[src/rtl/pc_gen_unit.sv]
// Program-counter generator: sequential/branch/jalr/mret next-PC selection
// with fetch-alignment checking, trap redirection and nested-trap tracking.
module pc_gen_unit #(
  parameter int unsigned      XLEN         = 32,
  parameter logic [XLEN-1:0]  RESET_VECTOR = 'h0000_0000,
  parameter logic [XLEN-1:0]  TRAP_VECTOR  = 'h0000_0100,
  parameter int unsigned      ALIGN        = 4
) (
  input  logic            clk,
  input  logic            reset,
  input  logic            stall,
  input  logic [1:0]      pcSrc,
  input  logic [XLEN-1:0] pcTarget,
  input  logic [XLEN-1:0] jalrTarget,
  input  logic            trapReq,
  output logic [XLEN-1:0] pc,
  output logic [XLEN-1:0] pcPlus4,
  output logic [XLEN-1:0] epc,
  output logic [1:0]      trapCause,
  output logic            trapTaken,
  output logic            inTrap,
  output logic            doubleTrap
);

  typedef enum logic [1:0] {
    CAUSE_NONE     = 2'b00,
    CAUSE_MISALIGN = 2'b01,
    CAUSE_EXT      = 2'b10
  } cause_e;

  typedef enum logic [1:0] {
    SRC_SEQ    = 2'b00,
    SRC_BRANCH = 2'b01,
    SRC_JALR   = 2'b10,
    SRC_MRET   = 2'b11
  } src_e;

  logic [XLEN-1:0] r_pc;
  logic [XLEN-1:0] r_epc;
  cause_e          r_cause;
  logic            r_trap_taken;
  logic            r_in_trap;
  logic            r_double_trap;

  logic [XLEN-1:0] w_pc_plus4;
  logic [XLEN-1:0] w_jalr_aligned;
  logic [XLEN-1:0] w_cand;
  logic            w_seq_like;
  logic            w_mis_bits;
  logic            w_misaligned;
  logic            w_do_mret;
  logic            w_trap;

  assign w_pc_plus4     = r_pc + XLEN'(4);
  assign w_jalr_aligned = jalrTarget & ~XLEN'(1);

  // mret outside a handler is treated exactly like sequential fetch,
  // so it must never be flagged as misaligned.
  assign w_do_mret  = (src_e'(pcSrc) == SRC_MRET) && r_in_trap;
  assign w_seq_like = (src_e'(pcSrc) == SRC_SEQ) ||
                      ((src_e'(pcSrc) == SRC_MRET) && !r_in_trap);

  always_comb begin
    w_cand = w_pc_plus4;
    case (src_e'(pcSrc))
      SRC_SEQ:    w_cand = w_pc_plus4;
      SRC_BRANCH: w_cand = pcTarget;
      SRC_JALR:   w_cand = w_jalr_aligned;
      SRC_MRET:   w_cand = r_in_trap ? r_epc : w_pc_plus4;
      default:    w_cand = w_pc_plus4;
    endcase
  end

  always_comb begin
    w_mis_bits = 1'b0;
    if (ALIGN == 4) w_mis_bits = |w_cand[1:0];
    else            w_mis_bits = w_cand[0];
  end

  assign w_misaligned = !w_seq_like && w_mis_bits;
  assign w_trap       = trapReq || (!stall && w_misaligned);

  always_ff @(posedge clk) begin
    if (reset) begin
      r_pc          <= RESET_VECTOR;
      r_epc         <= '0;
      r_cause       <= CAUSE_NONE;
      r_trap_taken  <= 1'b0;
      r_in_trap     <= 1'b0;
      r_double_trap <= 1'b0;
    end else if (w_trap) begin
      r_pc         <= TRAP_VECTOR;
      r_cause      <= trapReq ? CAUSE_EXT : CAUSE_MISALIGN;
      r_trap_taken <= 1'b1;
      if (r_in_trap) begin
        r_double_trap <= 1'b1;
      end else begin
        r_epc     <= r_pc;
        r_in_trap <= 1'b1;
      end
    end else begin
      r_trap_taken <= 1'b0;
      if (!stall) begin
        r_pc <= w_cand;
        if (w_do_mret) r_in_trap <= 1'b0;
      end
    end
  end

  assign pc         = r_pc;
  assign pcPlus4    = w_pc_plus4;
  assign epc        = r_epc;
  assign trapCause  = r_cause;
  assign trapTaken  = r_trap_taken;
  assign inTrap     = r_in_trap;
  assign doubleTrap = r_double_trap;

endmodule

[config.mk]
export PLATFORM = ihp-sg13g2
export DESIGN_NAME = pc_gen_unit
export DESIGN_NICKNAME = d
export VERILOG_FILES = /design/src/rtl/pc_gen_unit.sv
export SDC_FILE = /design/constraint.sdc
export NUM_CORES = 1
export LEC_CHECK = 0
export ABC_AREA = 1
export BUFFER_PORTS_ARGS = -buffer_cell sg13g2_buf_4
export CORE_ASPECT_RATIO = 0.6
export CORE_MARGIN = 25
export CORE_UTILIZATION = 46
export DETAILED_ROUTE_END_ITERATION = 12
export PLACE_DENSITY = 0.86
export SETUP_SLACK_MARGIN = 0.2
export SLEW_MARGIN = 10
export SYNTH_ARGS = -nofsm -noshare
export SYNTH_HDL_FRONTEND = slang
export SYNTH_SLANG_ARGS = --single-unit
[constraint.sdc]
create_clock -name clk -period 2.1 [get_ports clk]
set_input_delay 0.21 -clock clk [delete_from_list [all_inputs] [get_ports clk]]
set_output_delay 0.21 -clock clk [all_outputs]
set_load 0.05 [all_outputs]
==> results.toml, run 1 <==
[setup_path]
critical_path.max_fanout = 4
path_class = "reg2out"
worstSetupEndpointType = "output port"
cp-start-kind = "flop"
crit_arrival_ps = 2300
cp_data_required_time_ps = 1890

[route]
drcViolationCount = 0
routed_wl_mm = 24.4
drt-metal2-wl_mm = 12.0
vias = 4665
viasPerCell = 5.78
wire_per_inst_um = 30.2
drtIter0Drc = 442
firstDrtPassIters = 5
drt.antenna.violating_nets = 0
wl_metal3_mm = 11.2
wl_metal4_mm = 1.13

[timing]
drv_fanout = 1
fmax_mhz = 398
fin_hold_ws_ps = 63.2
period_minus_slack_ps = 2510
fin_ws_ps = -410
hold_viol = 0
rsz0062_at_grt = "yes"
period_share = 1.20
fin_skew_ps = 9.41
relSlewSlack = 0.909
final_max_slew_viol_count = 0
tightest_slew_ps = 229
setup_viol = 15

[floorplanning]
start_util = 0.471
core_area_um2 = 15200
dieArea_um2 = 30900
die_w_um = 211
taps = 0
fp-row-count = 25
die_y_um = 147
ios = 171

[synthesis]
synth_top_area_share = 0.473
synth_cell_types = 24
yosys_warnings = 1
synth-seq-cells = 69
synth_top_area_cell = "dfrbpq_1"
synth_area_leaders = "dfrbpq_1 47%, a221oi_1 7.5%, o21ai_1 6.7%, a21oi_1 6.5%, nand2_1 5.4%"
synth_cells = 481
synth_area_um2 = 7140
syn_area_per_cell_um2 = 14.8
synth-seq-area-share = 0.473

[power_and_ir_drop]
ir_drop_uv = 12300
p_leak_nw = 333
p_per_area_nw_per_um2 = 368

[global_routing]
grt.overflow.total = 0
antenna_found_initial = 0
grt_pass1_wl_mm = 35.4
grt_max_degree = 17
grt_pass1_vias = 4649
grt_util_all_layers = 0.102

[cts]
numClockSinks = 69
cts_tree = "built"
clockBufferDepth = 2
cts_root_buffer = "buf_8"
cts_htree_levels = 4
cts_buffers = 17
clk_pin_slew_worst_paths_ps = 30
cts_hold_buf = 0
clock_latency_ps = 300

[outcome]
outcome = "complete, but fails checks"
violations = "fanout limit, setup timing"

[placement]
dp_hpwl_mm = 19.2
port_buffers = 169
place_inst = 748
place.gp.congestion = 0.592

[finish]
area_delta_synth_final_pct = 62.3
drive_above_1_share = 0.283
nets = 865
insertedDiodeCount = 0
final_cells = 807
fillers = 636

[min_path]
hold_class = "in2reg"

[job]
maxCapViolations = 0
==> critical path: stages, from the launching register on <==
cell	delay (ps)
dfrbpq_2	190
nand3_1	150
nor3_2	110
nand4_1	170
nor3_2	130
nand4_1	190
nor3_2	140
nand4_1	130
buf_4	110
nor3_2	140
buf_2	130
buf_1	80
nand4_1	130
and2_2	140
buf_8	90
==> cells in the mapped netlist <==
cell type / number
nand2b_1: 3
o21ai_1: 53
a21oi_1: 51
xor2_1: 3
nor2b_1: 4
nand3_1: 19
xnor2_1: 17
nor3_2: 4
a21oi_2: 1
a221oi_1: 37
a21o_1: 20
inv_1: 62
nor3_1: 6
nand2b_2: 1
tiehi: 1
a22oi_1: 7
dfrbpq_1: 69
nand4_1: 5
and3_1: 1
and2_1: 6
buf_2: 1
buf_1: 34
nand2_1: 53
nor2_1: 23
==> flip-flops by register name (all words and copies together), names as in the netlist <==
signal	count
pc	32
inTrap	1
trapCause	2
doubleTrap	1
trapTaken	1
epc	32
==> through the flow <==
stage / setup WS (ps) / TNS (ps) / utilization / power [mW] / instance area (um^2)
floorplan: -299 / -2410 / - / 2.29 / 7670
global placement: 36.2 / 0 / 0.683 / 2.57 / 10300
detailed placement: -26.9 / -56.0 / 0.683 / 2.59 / 10300
CTS: -285 / -2100 / 0.755 / 4.27 / 11400
global route: -604 / -7360 / 0.765 / 4.39 / 11600
finish: -410 / -3480 / 0.765 / 4.27 / 11600
==> cells in the final DEF, fill, tap and decap left out, types with 4 or more instances in the layout <==
master    synthesis  final
buf_2             1      9
dfrbpq_2          0      4
o21ai_1          53     53
dfrbpq_1         69     65
buf_4             0    157
a21oi_1          51     50
nand4_1           5      5
nor3_2            4      4
a21o_1           20     20
nand2_2           0      6
and2_2            0      5
nor2_2            0      4
nand2_1          53     47
buf_16            0     16
a221oi_1         37     37
nand3_1          19     19
a22oi_1           7      7
tiehi             1     69
buf_8             0     17
inv_1            62     72
buf_1            34     83
nor2_1           23     19
nor3_1            6      6
xnor2_1          17     17
==> area by class of cell <==
class / count / area [um^2] / share of cell area
sequential: 69 / 3390 / 0.292
tie: 69 / 501 / 0.0432
clock buffer: 20 / 771 / 0.0665
clock inverter: 11 / 59.9 / 0.00517
timing repair buffer: 262 / 3320 / 0.286
multi-input combinational: 314 / 3210 / 0.277
inverter: 62 / 339 / 0.0293
==> kinds of logic after synthesis <==
logic type,count (synthesis),share of synthesized area
AOI/OAI and AO/OA,169,0.256
and+or+nand+nor,125,0.146
buffers and inverters,97,0.0831
DFF,69,0.473
xor gates and xnor gates,20,0.0407
other,1,0.00102
==> report_power, final <==
group	internal (mW)	switching (mW)	total [mW]
clock network	1.17	0.493	1.66
logic	0.254	0.410	0.664
registers	1.88	0.0572	1.94
total	3.31	0.961	4.27
==> metal layers <==
layer	up-vias	track usage	share of wire
Metal5	-	0	0.0018
Metal2	2171	0.246	0.49
Metal4	5	0.00299	0.046
Metal3	192	0.169	0.46
Metal1	2297	-	-
==> path summary, 6_finish.rpt <==
| kind | cells past startpoint | startpoint | end | slack, ps |
|---|---|---|---|---|
| worst min-delay path | 2 | trapReq | trapCause[0] | 60 |
| worst min register to register | 2 | trapCause[1] | trapCause[1] | 300 |
| worst max register to register | 17 | pc[2] | pc[31] | -160 |
| worst max-delay path | 14 | pc[2] | pcPlus4[31] | -410 |
==> timing repair <==
item / in CTS / in global routing
cloned: 0 / 0
pin swaps: 5 / 7
setup endpoints to repair: 22 / 72
resized for setup: 18 / 18
setup buffers: 18 / 10
(Power assumes the default switching activity.)
==> run 2: changes to the inputs <==
GPL_TIMING_DRIVEN = 0   (was default)
==> run 2 against run 1 <==
Net effect: largest power group unchanged; highest routed layer unchanged; power up 2.2%; sequential power is essentially flat; die area is the same; combinational power grew 10%; sequential share of layout area down 1.8 points; critical endpoint is now pcPlus4[8]; critical path depth rose by 9; the run still ends with fanout limit, setup timing unresolved; largest cell class is now buffers.
==> results.toml, run 2 (synthesized netlist as in run 1, its figures left out) <==
[timing]
drv_fanout = 1
setup_viol = 37
final_max_slew_viol_count = 0
period_minus_slack_ps = 2700
finalSetupTns_ps = -11860
tightest_slew_ps = 318
relSlewSlack = 0.873
period_share = 1.29
fmax_mhz = 370
fin_ws_ps = -601
fin_skew_ps = 4.66
rsz0062_at_grt = "yes"
hold_viol = 0

[floorplanning]
fp-row-count = 25
die_w_um = 211
ios = 171
die_y_um = 147
core_area_um2 = 15200
dieArea_um2 = 30900
start_util = 0.471
taps = 0

[finish]
utilization = 0.816
final_common_cell = "buf_4"
final_cell_mix = "149 x buf_4, 127 x buf_1, 71 x inv_1"
finish.instance_area_um2 = 12400
area_delta_synth_final_pct = 73.2
multi_input_area_um2 = 3320
drive_above_1_share = 0.318
fillers = 541
seqCellArea_um2 = 3390
insertedDiodeCount = 0
nets = 934

[global_routing]
grt.overflow.total = 0
grt_pass1_vias = 5052
antenna_found_initial = 0
grt_most_used_layer = "Metal2"
grt_util_all_layers = 0.122
use_metal2 = 0.284
metal4_usage = 0.0130
use_metal3 = 0.201
grt_max_degree = 17
grt_pass1_wl_mm = 41.5

[setup_path]
critical_path.max_fanout = 2
crit_arrival_ps = 2490
r2r_start = "pc[3]"
cp_data_required_time_ps = 1890
cp-start-kind = "flop"
path_class = "reg2out"
worstSetupEndpointType = "output port"
worstSetupStartpoint = "pc[3]"

[min_path]
hold_class = "in2reg"
hp-start = "trapReq"

[route]
drtIter0Drc = 647
vias = 5377
drt.antenna.violating_nets = 0
routed_wl_mm = 29.7
wire_per_inst_um = 33.9
viasPerCell = 6.14
drcViolationCount = 0
firstDrtPassIters = 5

[cts]
numClockSinks = 69
cts_htree_levels = 4
clock_latency_ps = 290
cts_tree = "built"
clockBufferDepth = 2
clk_pin_slew_worst_paths_ps = 30
cts_buffers = 17
cts_root_buffer = "buf_8"
cts_hold_buf = 0

[power_and_ir_drop]
power_mw = 4.36
p_int_mw = 3.33
switching_power_mw = 1.03
p_sw_frac = 0.236
p_per_area_nw_per_um2 = 353
power.share.sequential = 0.445
combPwrFrac = 0.168
clock_power_share = 0.386
p_leak_nw = 308
ir_drop_uv = 27400

[job]
maxCapViolations = 0

[placement]
pre_cts_ws_ps = -721
port_buffers = 168
dpl_cell_area_um2 = 10300
place.gp.congestion = 0.594
dp_hpwl_mm = 21.1

[outcome]
violations = "fanout limit, setup timing"
outcome = "complete, but fails checks"
[run 2: path summary, 6_finish.rpt]
check,cells past startpoint,endpoint,slack (ps)
hold / removal,2,trapCause[0],80
setup reg to reg,26,pc[18],-540
setup / recovery,23,pcPlus4[8],-600
hold reg to reg,2,trapCause[1],310
[run 2: cell type report]
cell class                 instances  share of cell area
timing repair buffer             296               0.301
sequential                        69               0.274
inverter                          62              0.0279
tie                               69              0.0405
clock inverter                    11             0.00484
multi-input combinational        314               0.268
buffer                            35              0.0214
clock buffer                      20              0.0624
[run 2: metrics by stage]
| stage | hold WS, ps | instances |
|---|---|---|
| 2_1_floorplan | 269 | 549 |
| 3_3_place_gp | 273 | 717 |
| 3_5_place_dp | 291 | 749 |
| 4_1_cts | 57.2 | 846 |
| 5_1_grt | 61.0 | 876 |
| 6_report | 76.0 | 876 |
[run 2: critical path, cell delays in order, from the launching register on]
cell and delay (ps):
dfrbpq_2 180, nand3_1 150, nor3_2 140, buf_1 100
buf_1 70, buf_1 70, buf_2 80, buf_2 70
buf_1 60, buf_1 70, buf_1 80, buf_1 70
buf_1 70, buf_2 70, buf_2 70, buf_2 70
buf_2 70, buf_2 70, buf_1 60, buf_2 80
inv_4 30, nor2_2 100, xor2_1 220, buf_8 150
[run 2: power groups by stage]
stage	logic, mW	registers, mW	clock network, mW
4_1_cts	0.693	1.94	1.67
5_1_grt	0.776	1.95	1.75
6_report	0.733	1.94	1.68
3_3_place_gp	0.623	1.95	0
3_5_place_dp	0.656	1.95	0
2_1_floorplan	0.223	2.07	0
[run 2: per-layer routing]
| layer | wire length (um) | vias up |
|---|---|---|
| Metal5 | 161 | - |
| Metal4 | 3030 | 14 |
| Metal3 | 13300 | 417 |
| Metal2 | 13100 | 2517 |
| Metal1 | - | 2429 |
[run 2: what timing repair did]
action,4_1_cts,5_1_grt
pin swaps,21,31
gates resized for setup,51,53
setup buffers,66,30
endpoints found under the setup margin,81,78
